**src/rtl/pulse_period_meter.sv**
```systemverilog
// ---------------------------------------------------------------------------
// pulse_period_meter
//
// Receive-side companion to the periodic pulse generator. It samples a
// single-cycle pulse train and measures the number of cycles between
// consecutive pulses. The result is reported as (interval - 1), which is the
// generator's enable_val encoding. After LOCK_COUNT identical consecutive
// measurements it declares lock. It also flags period changes (mismatch) and
// missing pulses (timeout).
//
// Parameters
//   WIDTH        width of the measured period; intervals 1 .. 2^WIDTH cycles
//   LOCK_COUNT   identical consecutive measurements needed for lock (>= 1)
//
// Ports
//   clk           system clock, rising edge
//   rst           synchronous active-high reset
//   pulse_in      pulse train; every high cycle is one pulse event
//   period_out    last measured interval minus 1 (registered)
//   period_valid  one-cycle strobe, period_out updated this cycle
//   locked        high while LOCK_COUNT consecutive measurements agree
//   mismatch      one-cycle strobe, a measurement differed while tracking
//   timeout       one-cycle strobe, no pulse for more than 2^WIDTH cycles
// ---------------------------------------------------------------------------
module pulse_period_meter #(
   parameter int WIDTH      = 4,
   parameter int LOCK_COUNT = 3
) (
   input  logic             clk,
   input  logic             rst,
   input  logic             pulse_in,
   output logic [WIDTH-1:0] period_out,
   output logic             period_valid,
   output logic             locked,
   output logic             mismatch,
   output logic             timeout
);

   // The match counter only has to reach LOCK_COUNT, where it saturates.
   localparam int MCW = (LOCK_COUNT < 1) ? 1 : $clog2(LOCK_COUNT + 1);
   localparam logic [MCW-1:0] LOCK_MAX      = MCW'(LOCK_COUNT);
   localparam logic [MCW-1:0] MATCH_ONE     = MCW'(1);
   localparam logic           LOCK_ON_FIRST = (LOCK_COUNT == 1);

   typedef enum logic [1:0] {
      IDLE,
      ARMED,
      TRACK
   } state_t;

   state_t           state_q, state_d;
   logic [WIDTH-1:0] gap_cnt_q, gap_cnt_d;
   logic [WIDTH-1:0] period_q, period_d;
   logic [MCW-1:0]   match_cnt_q, match_cnt_d;
   logic             valid_q, valid_d;
   logic             locked_q, locked_d;
   logic             mismatch_q, mismatch_d;
   logic             timeout_q, timeout_d;

   logic             gap_full;
   logic [MCW-1:0]   match_inc;

   // The gap counter is never allowed to wrap: reaching all ones without a
   // pulse is the timeout condition, which pre-empts the increment.
   assign gap_full  = (gap_cnt_q == '1);
   assign match_inc = (match_cnt_q >= LOCK_MAX) ? match_cnt_q : match_cnt_q + MATCH_ONE;

   // State register.
   always_ff @(posedge clk) begin
      if (rst) begin
         state_q <= IDLE;
      end else begin
         state_q <= state_d;
      end
   end

   // Next-state logic. A pulse always wins over the timeout condition, so an
   // interval of exactly 2^WIDTH cycles is measured rather than timed out.
   always_comb begin
      state_d = state_q;
      case (state_q)
         IDLE: begin
            if (pulse_in) begin
               state_d = ARMED;
            end
         end
         ARMED: begin
            if (pulse_in) begin
               state_d = TRACK;
            end else if (gap_full) begin
               state_d = IDLE;
            end
         end
         TRACK: begin
            if (!pulse_in && gap_full) begin
               state_d = IDLE;
            end
         end
         default: begin
            state_d = IDLE;
         end
      endcase
   end

   // Datapath and output logic. The arming pulse only starts the gap counter;
   // measurements begin with the second pulse. Strobes default low so they
   // last exactly one cycle.
   always_comb begin
      gap_cnt_d   = gap_cnt_q;
      period_d    = period_q;
      match_cnt_d = match_cnt_q;
      locked_d    = locked_q;
      valid_d     = 1'b0;
      mismatch_d  = 1'b0;
      timeout_d   = 1'b0;
      case (state_q)
         IDLE: begin
            gap_cnt_d = '0;
         end
         ARMED, TRACK: begin
            if (pulse_in) begin
               gap_cnt_d = '0;
               valid_d   = 1'b1;
               if (state_q == TRACK && gap_cnt_q == period_q) begin
                  match_cnt_d = match_inc;
                  locked_d    = locked_q | (match_inc >= LOCK_MAX);
               end else begin
                  mismatch_d  = (state_q == TRACK);
                  period_d    = gap_cnt_q;
                  match_cnt_d = MATCH_ONE;
                  locked_d    = LOCK_ON_FIRST;
               end
            end else if (gap_full) begin
               timeout_d   = 1'b1;
               locked_d    = 1'b0;
               period_d    = '0;
               match_cnt_d = '0;
               gap_cnt_d   = '0;
            end else begin
               gap_cnt_d = gap_cnt_q + 1'b1;
            end
         end
         default: begin
            gap_cnt_d = '0;
         end
      endcase
   end

   // Datapath and output registers; reset clears everything.
   always_ff @(posedge clk) begin
      if (rst) begin
         gap_cnt_q   <= '0;
         period_q    <= '0;
         match_cnt_q <= '0;
         valid_q     <= 1'b0;
         locked_q    <= 1'b0;
         mismatch_q  <= 1'b0;
         timeout_q   <= 1'b0;
      end else begin
         gap_cnt_q   <= gap_cnt_d;
         period_q    <= period_d;
         match_cnt_q <= match_cnt_d;
         valid_q     <= valid_d;
         locked_q    <= locked_d;
         mismatch_q  <= mismatch_d;
         timeout_q   <= timeout_d;
      end
   end

   assign period_out   = period_q;
   assign period_valid = valid_q;
   assign locked       = locked_q;
   assign mismatch     = mismatch_q;
   assign timeout      = timeout_q;

endmodule

```
**config.mk**
```make
export PLATFORM = ihp-sg13g2
export DESIGN_NAME = pulse_period_meter
export DESIGN_NICKNAME = d
export VERILOG_FILES = /design/src/rtl/pulse_period_meter.sv
export SDC_FILE = /design/constraint.sdc
export NUM_CORES = 1
export LEC_CHECK = 0
export BUFFER_PORTS_ARGS = -buffer_cell sg13g2_buf_2
export CAP_MARGIN = 20
export CORE_MARGIN = 20
export CORE_UTILIZATION = 30
export DETAILED_ROUTE_END_ITERATION = 6
export SLEW_MARGIN = 20
export SYNTH_ARGS = -nofsm -noshare
export SYNTH_HDL_FRONTEND = slang
export SYNTH_SLANG_ARGS = --single-unit
```
**constraint.sdc**
```tcl
create_clock -name clk -period 1.4 [get_ports clk]
set_input_delay 0.14 -clock clk [delete_from_list [all_inputs] [get_ports clk]]
set_output_delay 0.14 -clock clk [all_outputs]
set_load 0.01 [all_outputs]
```
==> impl.org, run 1 <==
** GRT
- In the global route stage, overall resource usage came out at 0.0278.
- After global routing the overflow that remains totals 0.
- Number of antenna violations at the first check in global routing :: 0
- Entering global routing, the biggest net connects 9 pins.
- Metal4 usage in global routing :: 0
- Metal2 track utilization from global routing :: 0.0724
- Routing layer with the top usage in global route :: Metal2
- The number of global-route vias before repair came to 562.
- The first global-routing pass estimated 3440 µm of wire.
- Global Route Metal3 Usage :: 0.0426

** Power and ir drop
- VDD sags by at most 1.65 mV.
- In this run the power density over the cells is 518 nW/µm².
- P_leak :: 174 nW
- After layout, the design draws a total of 0.000854 W.

** STA
- Number of max-fanout violations in the final report :: 0
- Between clock sinks in the finished design, the worst skew comes to 0.00290 ns.
- Max-Slew Margin vs Limit :: 0.895
- After routing, the total negative slack on setup checks comes to 0 ns.
- Final setup viols :: 0
- Achievable frequency :: 909 MHz
- The final number of max-transition violations is 0.
- Fraction of the cycle the final worst path needs :: 0.786
- Final Hold Violating Endpoints :: 0
- Minimum clock period after layout :: 1.10 ns
- Unrepaired setup endpoints after global routing :: no
- Slew at the pin closest to its max-slew limit :: 0.263 ns
- Hold is met by 0.115 ns.

** Synth
- Counting distinct cell types in the post-synthesis netlist gives 20.
- Most area-consuming cells after synthesis :: sg13g2_dfrbpq_1, sg13g2_xnor2_1, sg13g2_o21ai_1
- In this run the cell area of the synthesized design comes to 1400 µm².
- Post-Syn Area per Cell :: 17.2 µm²
- Dominant synthesized flop cell :: sg13g2_dfrbpq_1
- The cell count after synthesis came out at 81.
- Top cell type's share of synthesized area :: 0.561
- Number of register bits inferred by synthesis :: 16
- Fraction of the yosys area taken by sequential cells :: 0.561
- Yosys warnings :: 1
- Synth area leader :: sg13g2_dfrbpq_1

** Clock network
- Clock-pin slew was measured on the worst setup and hold paths at 0.05 ns.
- Number of buffers on the longest clock path :: 2
- For the worst-skew pair, the clock arrives at the later sink with an insertion delay of 0.18 ns.
- TritonCTS buffer count :: 5
- Number of resized instances in the post-cts repair step :: 0
- Post-CTS Repair Setup Buffers :: 0
- TritonCTS clock tree :: built
- The clock tree synthesis step divided the H-tree into 2 levels.
- CTS placed an instance of sg13g2_buf_2 at the clock tree root.
- Post-CTS Hold Buffers :: 0
- Counting every sink on the clock net gives 16.

** Detailed routing
- Drt first pass iters :: 2
- After detailed routing, the average wire length per cell comes to 19.4 µm.
- The detail route stage leaves a number of antenna-violating nets equal to 0.
- Iteration-0 DRC count of the detailed router :: 29
- Routed Wire Length :: 2180 µm
- Vias after detailed routing :: 586
- In the routed design, unresolved DRC markers number 0.
- Vias per cell :: 5.23

** Worst setup path
- Stage delay of the slowest cell on the critical path :: 0.27 ns
- Crit Path Class :: reg2reg
- Arrival @ worst endpoint :: 1.17 ns
- Endpoint class of the critical path :: flop
- Timing startpoint of the critical path :: gap_cnt_q[1]
- Along the worst path, the maximum fanout reaches 6.
- Worst-path cell chain :: xnor2_1 -> nand4_1 -> or4_1 -> a21o_1
- Number of buffers and inverters on the critical path :: 0
- Slowest-stage cell, CP :: sg13g2_nand4_1
- For the worst setup path, the data required time is 1.47 ns.
- The startpoint identified for the worst register-to-register timing path is gap_cnt_q[1].
- The kind of cell with the highest combined delay along the critical path is simple AND/OR/NAND/NOR gates.
- CP Launch Type :: flop

** Finish
- The repair_antennas step left the layout with diodes totalling 0.
- For this run, the post-layout net count is 117.
- Core utilization of the finished layout :: 0.379
- In the layout the commonest cells are sg13g2_dfrbpq_1, sg13g2_tiehi, sg13g2_buf_2.
- The area growth from synthesis to layout is 18.1%.
- In the final layout, the share of cells above drive strength 1 is 0.143.

** Die
- Number of rows in the core area :: 17
- The initial utilization of the core area, before any placement, comes to 0.321.
- DIE AREA :: 11700 µm²
- Tap Cells :: 0
- Total I/O pin count :: 11
- In this run the horizontal extent of the chip is 108 µm.
- Chip Height :: 108 µm
- CORE AREA :: 4350 µm²

** Outcome
- The flow ran to the end, and the final reports show no timing, DRC or antenna violations.

** Place
- Number of buffer cells added on primary ports :: 10
- Post-DP HPWL :: 1750 µm
- Gp weighted congestion :: 0.493

** Hold path
- The tightest min-delay check is of the in2reg type.
- Source of the worst hold timing path :: rst

** Flow run
- Number of violations of the max-capacitance limit :: 0
-- final timing paths --
kind / cells after the start / end / slack (ns)
max reg2reg: 4 / match_cnt_q[0] / 0.30
min: 2 / state_q[1] / 0.11
max: 4 / match_cnt_q[0] / 0.30
min reg2reg: 2 / locked / 0.30
-- synth_stat cells, drive strengths merged, types with 2 or more instances --
cell type	instances
dfrbpq	16
inv	12
nor2	9
o21ai	9
xnor2	8
nor3	7
a21oi	4
a21o	2
nand2	2
nand2b	2
nand4	2
-- routing by layer --
metal | wire (µm) | part of all wire
Metal4 | 53 | 0.024
Metal3 | 905 | 0.42
Metal5 | 0 | 0
Metal2 | 1220 | 0.56
-- state kept, by name (all words and copies together), names as in the netlist --
register / count
timeout: 1
state_q: 2
gap_cnt_q: 4
match_cnt_q: 2
period_valid: 1
period_out: 4
mismatch: 1
locked: 1
-- power by group --
group          switching [W]   total, W  internal [W]
Clock              0.0000946   0.000165     0.0000705
Combinational      0.0000314  0.0000499     0.0000185
Sequential        0.00000727   0.000639      0.000632
-- cells by family after synthesis --
group,Yosys count,synth area share
XOR/XNOR,8,0.0831
buffers and inverters,12,0.0468
AND/OR/NAND/NOR,27,0.181
flip-flops,16,0.561
AO/OA/AOI/OAI,16,0.110
multiplexers,1,0.0130
other,1,0.00519
-- area by class of cell --
cell class	count	area [µm²]
Multi-Input combinational cell	52	541
Fill cell	278	2700
Inverter	12	65.3
Timing Repair Buffer	11	98.0
Clock buffer	5	45.4
Tie cell	16	116
Sequential cell	16	784
-- per-stage QoR --
| stage | area (µm²) | worst slack, ns | std cells |
|---|---|---|---|
| 5_1_grt | 1650 | 0.216 | 112 |
| 6_report | 1650 | 0.300 | 112 |
| 3_3_place_gp | 1600 | 0.346 | 107 |
| 2_1_floorplan | 1510 | 0.418 | 96 |
| 4_1_cts | 1650 | 0.319 | 112 |
| 3_5_place_dp | 1600 | 0.332 | 107 |
(Power assumes the default switching activity.)
==> inputs of run 2 (changes only) <==
==> constraint.sdc (replaced) <==
create_clock -name clk -period 1.1 [get_ports clk]
set_input_delay 0.11 -clock clk [delete_from_list [all_inputs] [get_ports clk]]
set_output_delay 0.11 -clock clk [all_outputs]
set_load 0.01 [all_outputs]
==> run 2 against run 1 <==
Effect of this change: cell count grew 3.6%; final area up 1.9%; sequential share of layout area fell by 0.76 points; largest power group unchanged; highest routed layer unchanged; die area is the same; fmax up 11%; clock power grew 29%; combinational power is 40% higher.
==> impl.org, run 2 (same netlist as run 1, synthesis figures left out) <==
** Outcome
- The flow ran to the end, and the final reports show no timing, DRC or antenna violations.

** Power and ir drop
- P_leak :: 170 nW (-2.2%)
- Clock network power share :: 0.194 (about the same)
- The switching share of power is 0.159 (+0.00311).
- Power density relative to cell area :: 652 nW/µm² (+26%)
- Total power of the final layout :: 0.00109 W (+28%)
- Net switching power of the design :: 0.000174 W (+31%)
- The peak ir drop on the vdd network came to 1.96 mV (+19%).
- The fraction of power consumed by combinational cells is 0.064 (+0.006).
- Total internal power :: 0.000921 W (+28%)
- Sequential Power Share :: 0.742 (-0.006)

** GRT
- The total global routing track utilization is 0.0283 (+0.000519).
- Number of antenna violations at the first check in global routing :: 0 (unchanged)
- The pin count of the biggest net entering global routing came to 9 (unchanged).
- The sum of overflow across all layers after global routing came to 0 (unchanged).
- The number of global-route vias before repair was 603 (+7.3%).
- Global-route wire length before repair :: 3610 µm (+5.0%)

** Detailed routing
- Number of nets with antenna violations after detailed routing :: 0 (unchanged)
- The total wire length after detailed routing is 2180 µm (+0.23%).
- DR DRC count :: 0 (unchanged)
- The detail-routed via count per cell was 5.09 (-2.6%).
- The detailed router's first-iteration violation count was 84 (+190%).
- The detailed-routing iteration count for the pre-antenna-repair pass came to 4 (+2).
- Vias after detailed routing :: 591 (+0.85%)
- The average detailed-routed wire length per instance came to 18.8 µm (-3.2%).

** Worst setup path
- Critical path fanouts, max :: 6 (unchanged)
- Required time worst endpoint :: 1.14 ns (-0.33 ns)
- STA classifies the critical path startpoint as a flop.
- The critical path in this run is classified as reg2reg.
- R2R cell count :: 4 (unchanged)
- Endpoint class of the critical path :: flop
- In this run the critical register-to-register path is launched from gap_cnt_q[0].
- Arrival @ worst endpoint :: 1.03 ns (-0.14 ns)
- Worst setup slack for register-to-register paths :: 0.11 ns (-0.19 ns)
- R2R Path End :: period_out[3]

** Clock network
- Post-CTS Hold Buffers :: 0 (unchanged)
- The clock input transition at the sequential cells of the worst setup and hold paths was 0.05 ns (about the same).
- Clock Latency Late Sink :: 0.18 ns (about the same)
- The number of levels in the clock H-tree is 2 (unchanged).
- TritonCTS clock tree :: built
- The TritonCTS sink count was 16 (unchanged).
- The worst-case clock buffer depth was 2 (unchanged).
- In this run the clock root is driven by a sg13g2_buf_2.
- The CTS buffer count is 5 (unchanged).
- The number of post-CTS setup repair buffers came to 0 (unchanged).

** Die
- The number of tap cells inserted came to 0 (unchanged).
- Horizontal die dimension :: 108 µm (unchanged)
- Initial core utilization :: 0.321 (unchanged)
- DIE AREA :: 11700 µm² (unchanged)
- The total number of placement rows is 17 (unchanged).
- The area of the core region was 4350 µm² (unchanged).
- The overall die height is 108 µm (unchanged).
- The total I/O pin count was 11 (unchanged).

** STA
- Final setup viols :: 0 (unchanged)
- The worst slew margin relative to its limit was 0.888 (-0.00692).
- The maximum clock rate was 1010 MHz (+11%).
- The final hold violation count is 0 (unchanged).
- Unrepaired setup endpoints after global routing :: no
- Fin Setup TNS :: 0 ns (unchanged)
- The maximum clock skew at final layout is 0.00747 ns (+0.00457 ns).
- The final number of max-transition violations was 0 (unchanged).
- Fraction of the cycle the final worst path needs :: 0.899 (+0.113)
- Slew at the pin closest to its max-slew limit :: 0.281 ns (+0.0173 ns)
- Number of max-fanout violations in the final report :: 0 (unchanged)
- Minimum clock period after layout :: 0.989 ns (-0.112 ns)
- Final setup slack of the worst path :: 0.111 ns (-0.188 ns)

** Hold path
- Source of the worst hold timing path :: rst
- Type of the worst min-delay path :: in2reg
- Cell count of the worst hold path :: 2 (unchanged)
- The path with the worst hold slack has its endpoint at state_q[1].

** Finish
- Seq. cell area :: 786 µm² (+0.23%)
- The antenna diode instance count came to 0 (unchanged).
- From synthesis to final layout, the design area changed by 20.3%.
- Multi-input combinational cell area :: 541 µm² (unchanged)
- The fraction of layout cells with a size suffix above 1 came to 0.147 (+0.00369).
- Most common cell after layout, fill and taps aside :: sg13g2_tiehi
- Net count reported at finish :: 121 (+3.4%)
- The number of filler cells placed in the layout was 285 (+2.5%).
- Leaving out fill and tap cells, the most frequent cells in the layout are sg13g2_tiehi, sg13g2_buf_2, sg13g2_dfrbpq_1.

** Flow run
- Number of violations of the max-capacitance limit :: 0 (unchanged)

** Place
- Post-DP HPWL :: 1660 µm (-4.9%)
- The pre-CTS setup slack came to 0.0854 ns (-0.246 ns).
- Number of buffer cells added on primary ports :: 10 (unchanged)
- Gp weighted congestion :: 0.493 (about the same)
-- run 2: changes by cell type in the layout (fill, tap and decap cells not counted) --
cell             previous run  this run
sg13g2_dfrbpq_2             0         1
sg13g2_dfrbpq_1            16        15
sg13g2_buf_1                1         5
-- run 2: worst max-delay path by stage --
| stage | from | to | slack (ns) | cells after the start |
|---|---|---|---|---|
| 6_report | gap_cnt_q[0] | period_out[3] | 0.11 | 4 |
| 5_1_grt | gap_cnt_q[0] | period_out[1] | 0.02 | 4 |
| 4_1_cts | gap_cnt_q[1] | period_out[1] | 0.07 | 4 |
| 3_5_place_dp | gap_cnt_q[1] | period_out[1] | 0.09 | 4 |
| 3_3_place_gp | gap_cnt_q[1] | period_out[3] | 0.13 | 4 |
| 2_1_floorplan | gap_cnt_q[1] | period_out[0] | 0.12 | 4 |
-- run 2: per-stage QoR --
step	hold WS (ns)	utilization	instance area [µm²]	cells
floorplan	0.163	-	1510	96
global placement	0.269	0.375	1630	111
detailed placement	0.270	0.375	1630	111
CTS	0.0641	0.386	1680	116
global route	0.0609	0.386	1680	116
finish	0.0742	0.386	1680	116
-- run 2: layer usage --
layer   GRT usage  wire length, µm
Metal4          0               31
Metal3     0.0429              918
Metal5          0                0
Metal2     0.0744             1230
-- run 2: cell type report --
type,instances,share of cell area
clock buffer,5,0.0270
inverter,12,0.0389
multi-input combinational,52,0.322
sequential,16,0.468
tie,16,0.0691
timing repair buffer,15,0.0756
-- run 2: critical path, cell delays in order, from the launching register on --
cell	delay, ns
sg13g2_dfrbpq_1	0.23
sg13g2_xnor2_1	0.13
sg13g2_and4_1	0.19
sg13g2_a22oi_1	0.18
sg13g2_o21ai_1	0.13
-- run 2: repair_timing --
action,4_1_cts,5_1_grt
hold endpoints to repair,0,0
gates resized for setup,0,1
setup endpoints to repair,0,4
-- run 2: power by group through the flow --
stage               clock, W  sequential, W  combinational, W
detailed placement         0       0.000824         0.0000685
global placement           0       0.000823         0.0000683
global route        0.000238       0.000812         0.0000787
floorplan                  0       0.000822         0.0000470
finish              0.000213       0.000812         0.0000699
CTS                 0.000222       0.000812         0.0000690
==> inputs of run 3 (changes only) <==
--- a/config.mk
+++ b/config.mk
@@ -5,11 +5,12 @@
 export SDC_FILE = /design/constraint.sdc
 export NUM_CORES = 1
 export LEC_CHECK = 0
-export BUFFER_PORTS_ARGS = -buffer_cell sg13g2_buf_2
+export BUFFER_PORTS_ARGS = -buffer_cell sg13g2_buf_4
 export CAP_MARGIN = 20
 export CORE_MARGIN = 20
 export CORE_UTILIZATION = 30
 export DETAILED_ROUTE_END_ITERATION = 6
+export SETUP_SLACK_MARGIN = 0.05
 export SLEW_MARGIN = 20
 export SYNTH_ARGS = -nofsm -noshare
 export SYNTH_HDL_FRONTEND = slang
==> run 3 against run 2 <==
Effect of this change: fmax is 2.9% higher; first-iteration DRC count is 68% lower; non-clock buffer count is 1 higher; largest power group unchanged.
==> impl.org, run 3 (same netlist as run 1, synthesis figures left out) <==
** Outcome
- The run finished with clean final reports.

** Die
- The total I/O pin count is 11 (unchanged).
- Chip Height :: 108 µm (unchanged)
- Horizontal die dimension :: 108 µm (unchanged)
- Initial core utilization :: 0.321 (unchanged)
- The number of tap cells inserted is 0 (unchanged).
- Number of rows in the core area :: 17 (unchanged)
- The area of the core region came to 4350 µm² (unchanged).
- DIE AREA :: 11700 µm² (unchanged)

** Finish
- The area growth from synthesis to layout is 24.7%.
- FILL cells :: 282 (-1.1%)
- The final instance count without filler cells came to 117 (+0.86%).
- The post-route core utilization was 0.401 (+0.0142).
- Multi-input combinational cell area :: 541 µm² (unchanged)
- Seq. cell area :: 784 µm² (-0.23%)
- Top library cells by usage in the layout, fill and taps aside :: sg13g2_dfrbpq_1, sg13g2_tiehi, sg13g2_inv_1
- The antenna diode instance count is 0 (unchanged).
- The count of nets after finishing is 122 (+0.83%).
- The post-route standard cell area excluding fillers was 1740 µm² (+3.7%).
- The fraction of layout cells with a size suffix above 1 is 0.145 (-0.00125).

** GRT
- Global-route wire length before repair :: 3610 µm (-0.19%)
- Largest net degree at the start of global routing :: 9 (unchanged)
- Number of antenna violations at the first check in global routing :: 0 (unchanged)
- Number of global-route vias before repair :: 615 (+2.0%)
- The total global routing track utilization was 0.0288 (+0.000519).
- Total congestion overflow :: 0 (unchanged)

** STA
- The max-fanout violation count is 0 (unchanged).
- The worst slew margin relative to its limit was 0.945 (+0.0567).
- Minimum clock period after layout :: 0.961 ns (-0.0275 ns)
- Unrepaired setup endpoints after global routing :: no
- The maximum clock skew at final layout was 0.00196 ns (-0.00550 ns).
- Fin Setup TNS :: 0 ns (unchanged)
- The worst hold margin was 0.0677 ns (-0.00651 ns).
- Slew at the pin closest to its max-slew limit :: 0.139 ns (-0.142 ns)
- Number of slew-limit violations in the final report :: 0 (unchanged)
- The number of setup violations in the final report is 0 (unchanged).
- Fraction of the cycle the final worst path needs :: 0.874 (-0.0250)
- Final Hold Violating Endpoints :: 0 (unchanged)
- Achievable frequency :: 1040 MHz (+2.9%)

** Worst setup path
- Required time worst endpoint :: 1.16 ns (+0.02 ns)
- The arrival time of the worst setup path is 1.02 ns (about the same).
- The worst setup path is captured at a flop.
- The critical path goes through xnor2_1 -> and4_1 -> a22oi_1 -> buf_2 -> o21ai_1.
- Broken down by cell family, the worst path's largest delay share belongs to flip-flops.
- For this design, the slowest cell found on the critical path is sg13g2_dfrbpq_1.
- The delay of the slowest cell on the worst path came to 0.24 ns (about the same).
- Critical path fanouts, max :: 6 (unchanged)
- Worst setup slack for register-to-register paths :: 0.14 ns (+0.03 ns)
- Crit Path Class :: reg2reg
- The number of buffers and inverters on the critical path was 1 (+1).
- STA classifies the critical path startpoint as a flop.

** Place
- The detailed placement HPWL came to 1640 µm (-0.92%).
- The final RePlAce weighted congestion is 0.492 (-0.26%).
- The area after detailed placement came to 1690 µm² (+3.3%).
- The cell total after placement came to 111 (unchanged).
- The number of port buffers is 10 (unchanged).

** Clock network
- CTS root buffer :: sg13g2_buf_2
- CTS H-Tree Depth :: 2 (unchanged)
- The quantity of gates resized following cts is 0 (unchanged).
- Clock sink count :: 16 (unchanged)
- Number of buffers on the longest clock path :: 2 (unchanged)
- Clk slew on worst S/H paths :: 0.05 ns (about the same)
- Clock Latency Late Sink :: 0.18 ns (about the same)
- The CTS buffer count is 5 (unchanged).
- TritonCTS built the clock tree.

** Detailed routing
- The detail-routed via count per cell was 5.19 (+1.8%).
- Vias after detailed routing :: 607 (+2.7%)
- The average detailed-routed wire length per instance is 17.8 µm (-5.2%).
- The detailed-routing iteration count for the pre-antenna-repair pass was 4 (unchanged).
- Number of nets with antenna violations after detailed routing :: 0 (unchanged)
- DR DRC count :: 0 (unchanged)
- Iteration-0 DRC count of the detailed router :: 27 (-68%)
- Routed Wire Length :: 2080 µm (-4.4%)

** Power and ir drop
- P_leak :: 167 nW (-1.5%)
- Power density relative to cell area :: 631 nW/µm² (-3.1%)
- The peak ir drop on the vdd network is 3.27 mV (+67%).

** Hold path
- In this run the worst hold path is classified as in2reg.

** Flow run
- The max-cap violation count was 0 (unchanged).
[run 3: what timing repair did]
| item | 4_1_cts | 5_1_grt |
|---|---|---|
| setup buffers | 0 | 1 |
| setup endpoints to repair | 0 | 6 |
| hold buffers | 0 | 0 |
[run 3: stage by stage]
step                power, W  setup slack (ns)
global route         0.00115            0.0513
global placement    0.000894             0.128
detailed placement  0.000895             0.103
floorplan           0.000869             0.118
CTS                  0.00111            0.0842
finish               0.00110             0.139
[run 3: final cells by class]
cell class | instances | share of cell area
inverters | 12 | 0.0375
tie cells | 16 | 0.0667
clock buffers | 5 | 0.0260
multi-input cells | 52 | 0.310
repair buffers | 16 | 0.109
flip-flops and latches | 16 | 0.450
[run 3: routing by layer]
metal | vias to the layer above | wire length [µm] | GRT usage
Metal5 | - | 0 | 0
Metal4 | 0 | 16 | 0
Metal3 | 8 | 928 | 0.0477
Metal2 | 258 | 1140 | 0.0704
Metal1 | 341 | - | -
[run 3: final timing paths]
path | startpoint | to | cells after the start
worst min-delay path | rst | state_q[1] | 2
worst max-delay path | gap_cnt_q[1] | period_out[1] | 5
worst min register to register | locked | locked | 2
worst max register to register | gap_cnt_q[1] | period_out[1] | 5
[run 3: where the power goes]
part           internal (W)  switching, W  total [W]
clock             0.0000897      0.000123   0.000213
combinational     0.0000314     0.0000435  0.0000750
sequential         0.000804    0.00000842   0.000812
